[src/rtl/serial_adder.sv]
// serial_adder: bit-serial WIDTH-bit adder, LSB first, one full-adder cell with a registered carry
module serial_adder #(
  parameter int WIDTH = 8
) (
  input  logic             clk,
  input  logic             reset,
  input  logic             start,
  input  logic [WIDTH-1:0] a,
  input  logic [WIDTH-1:0] b,
  input  logic             cin,
  output logic             busy,
  output logic             done,
  output logic [WIDTH-1:0] sum,
  output logic             cout,
  output logic             ovf
);
  localparam int CW = $clog2(WIDTH);
  typedef enum logic [1:0] {IDLE, SHIFT, DONE} state_t;
  state_t           state, state_n;
  logic [WIDTH-1:0] a_sr, b_sr, nxt;
  logic [WIDTH-2:0] p_sr;
  logic [CW-1:0]    cnt;
  logic             c, s, c_n, accept, last;
  // full-adder cell, request acceptance and next-state decode
  always_comb begin
    s       = a_sr[0] ^ b_sr[0] ^ c;
    c_n     = (a_sr[0] & b_sr[0]) | (a_sr[0] & c) | (b_sr[0] & c);
    nxt     = {s, p_sr};
    accept  = start && state != SHIFT;
    last    = state == SHIFT && cnt == CW'(WIDTH - 1);
    state_n = accept ? SHIFT : state == SHIFT ? (last ? DONE : SHIFT) : IDLE;
    busy    = state == SHIFT;
    done    = state == DONE;
  end
  // state register
  always_ff @(posedge clk) state <= reset ? IDLE : state_n;
  // operand shifting, carry, partial sum and result capture on the final bit
  always_ff @(posedge clk) begin
    if (reset) begin
      a_sr <= '0;
      b_sr <= '0;
      p_sr <= '0;
      c    <= 1'b0;
      cnt  <= '0;
      sum  <= '0;
      cout <= 1'b0;
      ovf  <= 1'b0;
    end else begin
      if (accept) begin
        a_sr <= a;
        b_sr <= b;
        c    <= cin;
        p_sr <= '0;
        cnt  <= '0;
      end else if (state == SHIFT) begin
        a_sr <= a_sr >> 1;
        b_sr <= b_sr >> 1;
        c    <= c_n;
        p_sr <= nxt[WIDTH-1:1];
        cnt  <= cnt + CW'(1);
      end
      if (last) begin
        sum  <= nxt;
        cout <= c_n;
        ovf  <= c ^ c_n;
      end
    end
  end
endmodule

[config.mk]
export PLATFORM = ihp-sg13g2
export DESIGN_NAME = serial_adder
export DESIGN_NICKNAME = d
export VERILOG_FILES = /design/src/rtl/serial_adder.sv
export SDC_FILE = /design/constraint.sdc
export NUM_CORES = 1
export LEC_CHECK = 0
export BUFFER_PORTS_ARGS = -buffer_cell sg13g2_buf_2
export CAP_MARGIN = 20
export CORE_UTILIZATION = 47
export DETAILED_ROUTE_END_ITERATION = 8
export PLACE_DENSITY = 0.69
export SYNTH_ARGS = -nofsm -noshare
export SYNTH_HDL_FRONTEND = slang
export SYNTH_SLANG_ARGS = --single-unit
[constraint.sdc]
create_clock -name clk -period 1.1 [get_ports clk]
set_clock_uncertainty 0.15 [all_clocks]
set_input_delay 0.055 -clock clk [delete_from_list [all_inputs] [get_ports clk]]
set_output_delay 0.055 -clock clk [all_outputs]
set_load 0.005 [all_outputs]
; ---- Yosys cells after proc, flatten, opt, wreduce, memory -nomap -nowiden
; Index checks and enable logic that the tools add are counted.
[word_totals]
reg_bits = 39
out_inout_bits = 12
word_cells = 38
[classes]
reduce_logical = 5
muxes = 9
n_eq_ne = 4
bitwise = 9
n_addsub = 1
[op_table]
columns = op, count
row1 = $mux W8, 4
row2 = $mux W1, 4
row3 = $add A3 B1 Y3 const B, 1
row4 = $and A1 B1 Y1, 3
row5 = $eq A3 B3 Y1 const B, 1
row6 = $reduce_or A3 Y1, 1
row7 = $xor A1 B1 Y1, 3
row8 = $eq A2 B1 Y1 const B, 1
row9 = $eq A2 B2 Y1 const B, 1
row10 = $logic_and A1 B1 Y1, 2
row11 = $mux W2, 1
row12 = $ne A2 B1 Y1 const B, 1
row13 = $or A1 B1 Y1, 2
row14 = $reduce_bool A2 Y1, 1
row15 = $reduce_or A2 Y1, 1
row16 = $not A1 Y1, 1

; ---- Longest topological paths before layout
; Gate-level depths: netlist of run 1.
[depth]
depth_word = 5
depth_mapped = 6
mapped_depth_nobuf = 4

; ---- Worst setup path before layout of run 1
; OpenSTA, ideal clock, no wires.
[synth_path]
kind = register to register
from = register state[1]
to = register cout
path_buffers = 2
setup_time_ps = 129
t_arrival_ps = 696
path_stages_with_launch = 7
slack_ps = 124
required_time_ps = 821
synth_period_minus_slack_ps = 976
path_cell_list = dfrbpq_1 nand2b_2 buf_8 inv_8 buf_16 nand3_1 o21ai_1
[synth_via]
elab_chain_cells = 2
[synth_lines]
columns = element, line
row1 = from (decl), 19  ; state_t state, state_n;
row2 = from (signal assigned), 36  ; always_ff @(posedge clk) state <= reset ? IDLE : state_n;
row3 = $eq A2 B1 Y1, 30  ; last = state == SHIFT && cnt == CW'(WIDTH - 1);
row4 = $logic_and A1 B1 Y1, 30
row5 = to (signal assigned), 64  ; cout <= c_n;
row6 = to (decl), 14  ; output logic cout,
; Every way passes these cells.
; A chain may end at the register's enable or synchronous reset.

; ---- Worst setup path in the final report of run 1
[layout_path]
from = register state[1]
to = output port busy
[layout_via]
elab_chain_cells = 1
[layout_lines]
columns = element, line
row1 = $eq A2 B1 Y1, 32  ; busy = state == SHIFT;
row2 = to (decl), 11  ; output logic busy,
; Every way passes these cells.

==> impl_results.md, run 1 <==
- Outcome: complete, no violations
- Number of max-cap violations: 0
- Final Max Tran Viols: 0
- Layout Nets: 324
- Total wire length: 5840 um
- Synth area leaders: dfrbpq_1 (55%), mux2_1 (8.3%), nor2_1 (6.4%), nor3_1 (4.1%), nand2_1 (3.1%)
- Synth Cell Area: 3500 um2
- H-tree depth: 3
- Skew-Pair Late Insertion Delay: 230 ps
- Row count: 22
- Initial DRC Count: 47
- Chip height: 121 um
- First-pass GRT wire length: 9580 um
- Pwr Density: 627 nW/um2
- Die X-Extent: 121 um
- Core ar.: 7150 um2
- Clock transition at path regs: 50 ps
- R2R Setup Slk: 40 ps
- Clk buf depth: 2
- Synthesized instance count: 191
- Leading area contributor after synthesis: dfrbpq_1
- Overflow after GRT: 0
- Largest net degree at the start of global routing: 9
- Gr usage total: 0.0594
- Top-area cell type share of the netlist area: 0.546
- Final Cell Area: 4660 um2
- Maximum clock frequency: 944 MHz
- Crit path launch type: flop
- GP Congestion: 0.460
- Flops & latches, synth: 39
- Tap cells: 0
- Top Ports: 32
- I/O Buffers: 31
- CTS tree: built
- Placed Area: 4120 um2
- Seq/Total Area, Yosys: 0.546
- Routed vias/inst: 5.09
- DP HPWL: 4220 um
- Fin. Hold Viols: 0
- RSZ-0062 raised after global routing: yes
- Clock Tree Root: buf_4
- Peak supply drop: 3180 uV
- Initial antenna violation count: 0
- Drt pass-1 iters: 4
- Min Tclk post-route: 1060 ps
- Final setup fails: 0
- Worst hold-check path type: input port to flop
- Max-slew headroom: 0.922
- DR vias: 1543
- Layout cell share with drive strength beyond 1: 0.168
- Vias in the first global route: 1638
- Placed cells: 271
- Distinct cells, synth: 29
- Yosys warnings: 1
- Max-fanout violation count: 0
- Antenna-violating nets left: 0
- P_leak: 182 nW
- Die area: 14700 um2
- Setup CP Type: flop to output port
- ANT cells: 0
- Mean routed wirelength per cell: 19.3 um
- Non-filler cells, final: 303
- Starting density of the core: 0.490
- Arrival time of the worst setup path: 850 ps
- TNS Setup: 0 ps
- Clock sinks: 39
- DRC: 0
- Worst Path Required: 890 ps
- Critical path capture point type: output port
- Post-route clock period utilization: 0.963
- Crit-path max FO: 8
- Layout area overhead: 33.1%
- Filler cells: 367
- Post-Syn Area per Cell: 18.3 um2
- Num CTS Buffers: 9
- Worst Tran Pin Value: 196 ps
[logic make-up (layout without fill, tap and decap cells)]
family / count (synthesis) / in the layout / synth area share
AOI/OAI and AO/OA: 29 / 29 / 0.0851
xor gates and xnor gates: 4 / 4 / 0.0166
buffers and inverters: 17 / 91 / 0.0545
DFF: 39 / 39 / 0.546
muxes: 16 / 16 / 0.0830
other: 1 / 39 / 0.00207
and+or+nand+nor: 85 / 85 / 0.213
[sequential cells by signal, indices dropped and copies added, names as in the netlist]
name and flops:
a_sr 8, state 2, cnt 3, cout 1, sum 8, b_sr 8
p_sr 7, ovf 1, c 1
[critical path, cell delays in order (launching register included)]
cell and delay [ps]:
dfrbpq_1 180, nand2b_2 180, inv_8 60, buf_16 80, buf_16 70, buf_8 60
[synthesized netlist by cell type]
library cell and count:
dfrbpq_1 39, nor2_1 31, a21oi_2 1, o21ai_1 10, or4_1 1, nor4_1 1
inv_8 1, nand2b_2 1, buf_1 7, and4_1 6, and3_1 1, mux2_1 16
or2_1 1, nor3_1 16, nand3_1 2, a21oi_1 10, inv_1 3, and2_1 1
or3_1 1, nand2_1 15, nor2b_1 7, buf_2 4, nand3b_1 1, xor2_1 2
buf_8 1, xnor2_1 2, tiehi 1, buf_16 1, a21o_1 8
[per-layer routing]
layer   part of all wire  vias to the layer above  track usage  wire [um]
Metal1                 -                      869            -          -
Metal2              0.57                      658        0.152       3350
Metal5                 0                        -            0          0
Metal4            0.0094                        0            0         55
Metal3              0.42                       16       0.0931       2440
[final timing paths]
kind              endpoint  startpoint  cells past startpoint
setup / recovery      busy    state[1]                      5
hold / removal     a_sr[6]       start                      4
setup reg to reg   a_sr[7]     a_sr[7]                      4
hold reg to reg    p_sr[0]     p_sr[0]                      2
[cell type report]
cell class                 count  area [um2]  area share
sequential                    39        1910       0.410
multi-input combinational    134        1400       0.301
tie                           39         283      0.0608
clock inverter                 1        5.44     0.00117
timing repair buffer          77         893       0.192
inverter                       4        34.5     0.00740
clock buffer                   9         131      0.0280
[power by group]
part	internal (W)	switching, W
Combinational	0.000163	0.000133
Clock	0.000302	0.000316
Sequential	0.00198	0.0000224
[cell usage in the layout (no fill, tap or decap), types with 2 or more instances in the layout]
master / synthesis / layout
dfrbpq_1: 39 / 39
tiehi: 1 / 39
buf_2: 4 / 34
nor2_1: 31 / 31
buf_1: 7 / 20
dlygate4sd3_1: 0 / 19
mux2_1: 16 / 16
nor3_1: 16 / 16
nand2_1: 15 / 15
o21ai_1: 10 / 10
a21oi_1: 10 / 10
buf_4: 0 / 10
a21o_1: 8 / 8
nor2b_1: 7 / 7
and4_1: 6 / 6
inv_1: 3 / 4
nand3_1: 2 / 2
xor2_1: 2 / 2
xnor2_1: 2 / 2
buf_16: 1 / 2
[stage by stage]
| step | hold slack [ps] | util | total power [W] | setup WS [ps] |
|---|---|---|---|---|
| final | 53.3 | 0.652 | 0.00292 | 40.9 |
| after global routing | 56.7 | 0.652 | 0.00303 | -18.8 |
| after CTS | 45.5 | 0.640 | 0.00292 | 8.76 |
| after detailed placement | 115 | 0.576 | 0.00226 | 44.3 |
| after global placement | 110 | 0.576 | 0.00226 | 65.5 |
| after floorplan | 31.9 | - | 0.00219 | 124 |
[timing repair]
action                     in CTS  in global routing
setup endpoints to repair       1                 10
hold endpoints to repair       19                  0
hold buffers                   19                  0
setup buffers                   1                  2
gates resized for setup         0                  5
pin swaps                       0                  0
No activity file was read; power rests on OpenSTA's default activity.
==> inputs of run 2 (changes only) <==
--- a/config.mk
+++ b/config.mk
@@ -7,9 +7,12 @@
 export LEC_CHECK = 0
 export BUFFER_PORTS_ARGS = -buffer_cell sg13g2_buf_2
 export CAP_MARGIN = 20
-export CORE_UTILIZATION = 47
+export CELL_PAD_IN_SITES_DETAIL_PLACEMENT = 1
+export CELL_PAD_IN_SITES_GLOBAL_PLACEMENT = 1
+export CORE_UTILIZATION = 46
+export CTS_CLUSTER_DIAMETER = 30
 export DETAILED_ROUTE_END_ITERATION = 8
-export PLACE_DENSITY = 0.69
+export PLACE_DENSITY_LB_ADDON = 0.1
 export SYNTH_ARGS = -nofsm -noshare
 export SYNTH_HDL_FRONTEND = slang
 export SYNTH_SLANG_ARGS = --single-unit
==> run 2 against run 1 <==
Effect of this change:
- fmax shrank 1.3%
- combinational power rose by 5%
- first-iteration DRC count up 62%
- die area is 1.5% higher
- final area up 0.35%
- critical endpoint is now a_sr[7]
- largest power group unchanged
==> impl_results.md, run 2 (synthesis gave the netlist of run 1 again) <==
- Outcome: complete, no violations
- Setup CP Type: flop to flop
- Arrival time of the worst setup path: 1010 ps (+160 ps)
- Sequential Power Share: 0.686 (about the same)
- Hold_sp: b[3]
- RR Startpoint: a_sr[7]
- Max-fanout violation count: 0 (unchanged)
- Num CTS Buffers: 9 (unchanged)
- Crit-path max FO: 2 (-6)
- Routed Metal2 length: 3810 um (+14%)
- Maximum clock frequency: 932 MHz (-1.3%)
- Starting density of the core: 0.484 (-0.00541)
- ANT cells: 0 (unchanged)
- Clk buf depth: 2 (unchanged)
- Clock Tree Root: buf_4
- Uppermost layer routed: Metal4
- Gr usage total: 0.0636 (+0.00419)
- Chip height: 122 um (+0.77%)
- Drt pass-1 iters: 4 (unchanged)
- Max-slew headroom: 0.924 (+0.00217)
- Largest net degree at the start of global routing: 9 (unchanged)
- Regs by FF count: a_sr (8), b_sr (8), sum (8)
- R2R Setup Slk: 30 ps (about the same)
- Final Max Tran Viols: 0 (unchanged)
- RSZ-0062 raised after global routing: yes
- Initial antenna violation count: 0 (unchanged)
- GP Congestion: 0.485 (+5.4%)
- Worst R2R End: a_sr[7]
- Switching power: 0.000471 W (-0.13%)
- Slowest-stage cell, CP: dlygate4sd3_1
- Layout area overhead: 33.6%
- Hold-critical path depth: 4 (unchanged)
- CP bufs+invs: 1 (-3)
- Crit path launch type: flop
- Most common cell after layout, fill and taps aside: tiehi
- Final setup fails: 0 (unchanged)
- P_leak: 158 nW (-13%)
- First-pass GRT wire length: 10400 um (+8.7%)
- Routed Metal4 length: 103 um (+87%)
- Worst Path Required: 1040 ps (+150 ps)
- Initial DRC Count: 76 (+62%)
- DR vias: 1533 (-0.65%)
- Routed wl Metal3: 2610 um (+7.2%)
- Row count: 22 (unchanged)
- Crit-path cells: nor2b_1 -> a21oi_1 -> dlygate4sd3_1 -> nor3_1
- Min Tclk post-route: 1070 ps (+13.6 ps)
- R2R cell count: 4 (unchanged)
- CP max stage delay: 390 ps (+210 ps)
- Mean routed wirelength per cell: 21.5 um (+11%)
- Fin. Hold Viols: 0 (unchanged)
- Clock sinks: 39 (unchanged)
- Final Power: 0.00293 W (+0.25%)
- Routed vias/inst: 5.04 (-0.97%)
- Core ar.: 7220 um2 (+1.1%)
- Gate power share: 0.106 (+0.005)
- Clock power share: 0.208 (-0.004)
- Critical path capture point type: flop
- Layout Nets: 325 (+0.31%)
- Top Ports: 32 (unchanged)
- Internal power: 0.00246 W (+0.32%)
- TNS Setup: 0 ps (unchanged)
- Most frequent cells in the layout: tiehi (39), dfrbpq_1 (37), buf_2 (35)
- Layout cell share with drive strength beyond 1: 0.191 (+0.0225)
- Peak supply drop: 5420 uV (+70%)
- Antenna-violating nets left: 0 (unchanged)
- Die area: 14900 um2 (+1.5%)
- CTS tree: built
- Pwr Density: 626 nW/um2 (-0.10%)
- I/O Buffers: 31 (unchanged)
- Tap cells: 0 (unchanged)
- H-tree depth: 3 (unchanged)
- Overflow after GRT: 0 (unchanged)
- Hold EP: b_sr[3]
- Total wire length: 6520 um (+12%)
- Crit path max-delay family: buffers and inverters
- DP HPWL: 4680 um (+11%)
- Number of max-cap violations: 0 (unchanged)
- Die X-Extent: 122 um (+0.77%)
- Post-route clock period utilization: 0.975 (+0.0123)
- DRC: 0 (unchanged)
- Filler cells: 479 (+31%)
- Worst Tran Pin Value: 191 ps (-5.44 ps)
- Skew-Pair Late Insertion Delay: 220 ps (about the same)
- Clock transition at path regs: 40 ps (about the same)
- Switching Fraction: 0.161 (-0.000604)
- Vias in the first global route: 1686 (+2.9%)
- Worst hold-check path type: input port to flop
## run 2: power by group through the flow
stage,Combinational [W],Sequential (W),Clock (W)
2_1_floorplan,0.000171,0.00202,0
6_report,0.000311,0.00201,0.000609
4_1_cts,0.000284,0.00201,0.000637
5_1_grt,0.000343,0.00201,0.000684
3_5_place_dp,0.000244,0.00203,0
3_3_place_gp,0.000236,0.00203,0
## run 2: worst max path at each step
stage / start / to / slack [ps] / depth (start not counted)
floorplan: state[1] / cout / 120 / 6
global placement: cnt[2] / sum[1] / 80 / 4
detailed placement: state[1] / b_sr[4] / 50 / 5
CTS: state[1] / busy / 30 / 5
global route: state[1] / cout / -10 / 5
finish: a_sr[7] / a_sr[7] / 30 / 4
## run 2: area by class of cell
| type | instances | area (um2) | share of cell area |
|---|---|---|---|
| clock buffer | 9 | 131 | 0.0280 |
| clock inverter | 1 | 5.44 | 0.00116 |
| inverter | 4 | 36.3 | 0.00776 |
| multi-input combinational | 134 | 1390 | 0.297 |
| sequential | 39 | 1910 | 0.410 |
| tie | 39 | 283 | 0.0606 |
| timing repair buffer | 78 | 914 | 0.196 |
## run 2: metrics by stage
step	worst slack, ps	hold slack (ps)	instances	instance area (um2)	util
5_1_grt	-14.9	11.3	304	4670	0.647
6_report	27.4	11.6	304	4670	0.647
3_5_place_dp	49.3	109	270	4140	0.573
2_1_floorplan	124	31.9	229	3770	-
3_3_place_gp	78.2	107	270	4140	0.573
4_1_cts	25.8	5.69	299	4570	0.632
## run 2: what timing repair did
action / 4_1_cts / 5_1_grt
hold buffers: 17 / 0
pin swaps: 0 / 0
hold endpoints to repair: 20 / 0
setup buffers: 2 / 5
endpoints found under the setup margin: 1 / 20
gates resized for setup: 0 / 9
## run 2: tightest hold or removal path: stages
cell	delay (ps)
buf_2	60
mux2_1	120
nor2_1	70
nor3_1	40
## run 2: routing by layer
metal	GRT usage	vias up
Metal3	0.0978	13
Metal4	0	0
Metal2	0.164	655
Metal5	0	-
Metal1	-	865
==> inputs of run 3 (changes only) <==
--- a/config.mk
+++ b/config.mk
@@ -5,11 +5,13 @@
 export SDC_FILE = /design/constraint.sdc
 export NUM_CORES = 1
 export LEC_CHECK = 0
+export ABC_AREA = 1
 export BUFFER_PORTS_ARGS = -buffer_cell sg13g2_buf_2
 export CAP_MARGIN = 20
 export CELL_PAD_IN_SITES_DETAIL_PLACEMENT = 1
 export CELL_PAD_IN_SITES_GLOBAL_PLACEMENT = 1
-export CORE_UTILIZATION = 46
+export CORE_ASPECT_RATIO = 0.5
+export CORE_UTILIZATION = 44
 export CTS_CLUSTER_DIAMETER = 30
 export DETAILED_ROUTE_END_ITERATION = 8
 export PLACE_DENSITY_LB_ADDON = 0.1
==> run 3 against run 2 <==
Effect of this change:
- wire length increased by 4.1%
- synthesized area is 3.2% higher
- largest cell class unchanged
- critical path type unchanged
- critical endpoint is now cout
- register-to-register slack barely moved
- sequential share of layout area decreased by 0.82 points
- highest routed layer unchanged
- die area up 8.2%
- utilization down 3.0 points
- synthesized cell count rose by 27%
==> impl_results.md, run 3 <==
- R2R Setup Slk: 30 ps (about the same)
- GP Congestion: 0.499 (+2.8%)
- Flops & latches, synth: 39 (unchanged)
- Crit path launch type: flop
- First-pass GRT wire length: 11200 um (+8.0%)
- Core ar.: 7720 um2 (+6.9%)
- Clock sinks: 39 (unchanged)
- Crit-path max FO: 8 (+6)
- Hold EP: a_sr[5]
- Hold_sp: start
- Total wire length: 6790 um (+4.1%)
- Gr usage total: 0.0620 (-0.00167)
- Top Ports: 32 (unchanged)
- R2R cell count: 9 (+5)
- I/O Buffers: 31 (unchanged)
- Maximum clock frequency: 932 MHz (about the same)
- Synth area leaders: dfrbpq_1 (53%), nand2_1 (13%), nor2_1 (7.8%), nand3_1 (7.3%), nand2_2 (4.2%)
- Number of max-cap violations: 0 (unchanged)
- Clock Tree Root: buf_4
- Filler cells: 537 (+12%)
- Antenna-violating nets left: 0 (unchanged)
- RSZ-0062 raised after global routing: yes
- Final worst slack: 26.7 ps (-0.711 ps)
- Vias in the first global route: 1788 (+6.0%)
- Initial DRC Count: 85 (+12%)
- Worst Path Required: 1050 ps (about the same)
- Max-slew headroom: 0.937 (+0.0134)
- Layout area overhead: 32.0%
- Distinct cells, synth: 20 (-31%)
- Clock transition at path regs: 40 ps (about the same)
- Outcome: complete, no violations
- Die X-Extent: 163 um (+33%)
- Pwr Density: 601 nW/um2 (-3.9%)
- Layout cell share with drive strength beyond 1: 0.214 (+0.0229)
- Yosys warnings: 1 (unchanged)
- Synthesized instance count: 242 (+27%)
- Num CTS Buffers: 9 (unchanged)
- Synth Cell Area: 3610 um2 (+3.2%)
- Max-fanout violation count: 0 (unchanged)
- DP HPWL: 5140 um (+9.9%)
- Clk buf depth: 2 (unchanged)
- Worst R2R End: cout
- Initial antenna violation count: 0 (unchanged)
- Count leader, synth: nand2_1
- Mean routed wirelength per cell: 19.4 um (-9.8%)
- Area of the multi-input gates: 1460 um2 (+5.4%)
- P_leak: 174 nW (+11%)
- Most frequent cells in the layout: nand2_1 (62), nor2_1 (39), tiehi (39)
- Row count: 16 (-27%)
- Post-placement setup slack: 19.0 ps (-30.3 ps)
- Peak supply drop: 9950 uV (+84%)
- Fin util: 0.617 (-0.0299)
- FF+latch area: 1910 um2 (about the same)
- Hold-critical path depth: 5 (+1)
- Setup CP Type: flop to flop
- Skew-Pair Late Insertion Delay: 220 ps (about the same)
- Worst hold-check path type: input port to flop
- Routed vias/inst: 4.86 (-3.6%)
- Most common cell after layout, fill and taps aside: nand2_1
- DR vias: 1707 (+11%)
- Arrival time of the worst setup path: 1020 ps (about the same)
- Post-Syn Area per Cell: 14.9 um2 (-19%)
- Compound-Gate Fraction of Synth Area: 0.0201 (-0.0650)
- H-tree depth: 3 (unchanged)
- Fin. Hold Viols: 0 (unchanged)
- Largest net degree at the start of global routing: 9 (unchanged)
- Top-area cell type share of the netlist area: 0.529 (-0.0170)
- CTS tree: built
- Largest family of logic cells by synthesized area: simple AND/OR/NAND/NOR gates
- Overflow after GRT: 0 (unchanged)
- Non-filler cells, final: 351 (+15%)
- RR Startpoint: state[1]
- Critical path capture point type: flop
- Placed cells: 318 (+18%)
- Layout Nets: 372 (+14%)
- Final setup fails: 0 (unchanged)
- Post-route clock period utilization: 0.976 (about the same)
- Post-synth top flop: dfrbpq_1
- DRC: 0 (unchanged)
- Min Tclk post-route: 1070 ps (+0.711 ps)
- Final Cell Area: 4760 um2 (+1.9%)
- Seq/Total Area, Yosys: 0.529 (-0.0170)
- Simple-gate share of the synthesized area: 0.380 (+0.168)
- Leading area contributor after synthesis: dfrbpq_1
- Starting density of the core: 0.468 (-0.0166)
- Chip height: 99.1 um (-19%)
- Final Max Tran Viols: 0 (unchanged)
- Multiplexer share of the synthesized area: 0 (-0.0830)
- Xor and xnor area share after synthesis: 0.00402 (-0.0126)
- Regs by FF count: a_sr (8), b_sr (8), sum (8)
- ANT cells: 0 (unchanged)
- Die area: 16200 um2 (+8.2%)
- Tap cells: 0 (unchanged)
- Worst Tran Pin Value: 157 ps (-33.5 ps)
- Drt pass-1 iters: 4 (unchanged)
- Placed Area: 4220 um2 (+1.9%)
- Commonest cells post-synth: nand2_1 (63), dfrbpq_1 (39), nor2_1 (39), nand3_1 (29), nor2b_1 (16)
run 3: how the worst max path moves through the flow:
stage	slack [ps]	end	startpoint	cells past startpoint
2_1_floorplan	160	sum[7]	state[1]	9
3_3_place_gp	60	b_sr[7]	state[1]	7
3_5_place_dp	20	b_sr[7]	state[1]	7
4_1_cts	0.5	b_sr[7]	state[1]	7
5_1_grt	-50	cout	state[1]	9
6_report	30	cout	state[1]	9
run 3: cell type report:
cell class,count,share of cell area
clock buffers,9,0.0274
clock inverters,1,0.00114
inverters,13,0.0190
multi-input cells,177,0.307
flip-flops and latches,39,0.401
tie cells,39,0.0594
repair buffers,73,0.184
run 3: routing by layer:
metal / global-route usage / part of all wire / wire length (um) / vias to the layer above
Metal1: - / - / - / 966
Metal2: 0.163 / 0.58 / 3940 / 731
Metal3: 0.0939 / 0.41 / 2800 / 10
Metal4: 0 / 0.0074 / 50 / 0
Metal5: 0 / 0 / 0 / -
run 3: cells by family (layout without fill, tap and decap cells):
| kind of cell | Yosys count | count (layout) |
|---|---|---|
| compound gates | 8 | 8 |
| xor+xnor | 1 | 1 |
| buf+inv | 25 | 96 |
| flops | 39 | 39 |
| other cells | 1 | 39 |
| simple gates | 168 | 168 |
run 3: what timing repair did:
item	CTS	global route
resized for setup	1	13
hold buffers	18	0
hold endpoints to repair	25	0
endpoints found under the setup margin	1	29
setup buffers	0	5
cloned	0	0
pin swaps	0	2
run 3: power breakdown:
group	switching, W	internal [W]	total, W
clock network	0.000322	0.000303	0.000625
logic	0.000129	0.000129	0.000258
registers	0.0000174	0.00197	0.00198
total	0.000468	0.00240	0.00287
run 3: worst max-delay path, stage by stage (launching register included):
cell	delay, ps
dfrbpq_2	190
inv_4	30
nand2_2	70
buf_4	100
inv_8	40
nand2_2	70
nor2_2	100
buf_8	110
nand2b_1	60
nand2_1	30
run 3: metrics by stage:
| stage | hold WS (ps) | setup TNS, ps | total power [W] |
|---|---|---|---|
| after floorplan | 19.5 | 0 | 0.00214 |
| after global placement | 87.7 | 0 | 0.00220 |
| after detailed placement | 93.7 | 0 | 0.00220 |
| after CTS | 16.8 | 0 | 0.00287 |
| after global routing | 41.0 | -350 | 0.00297 |
| final | 27.4 | 0 | 0.00287 |
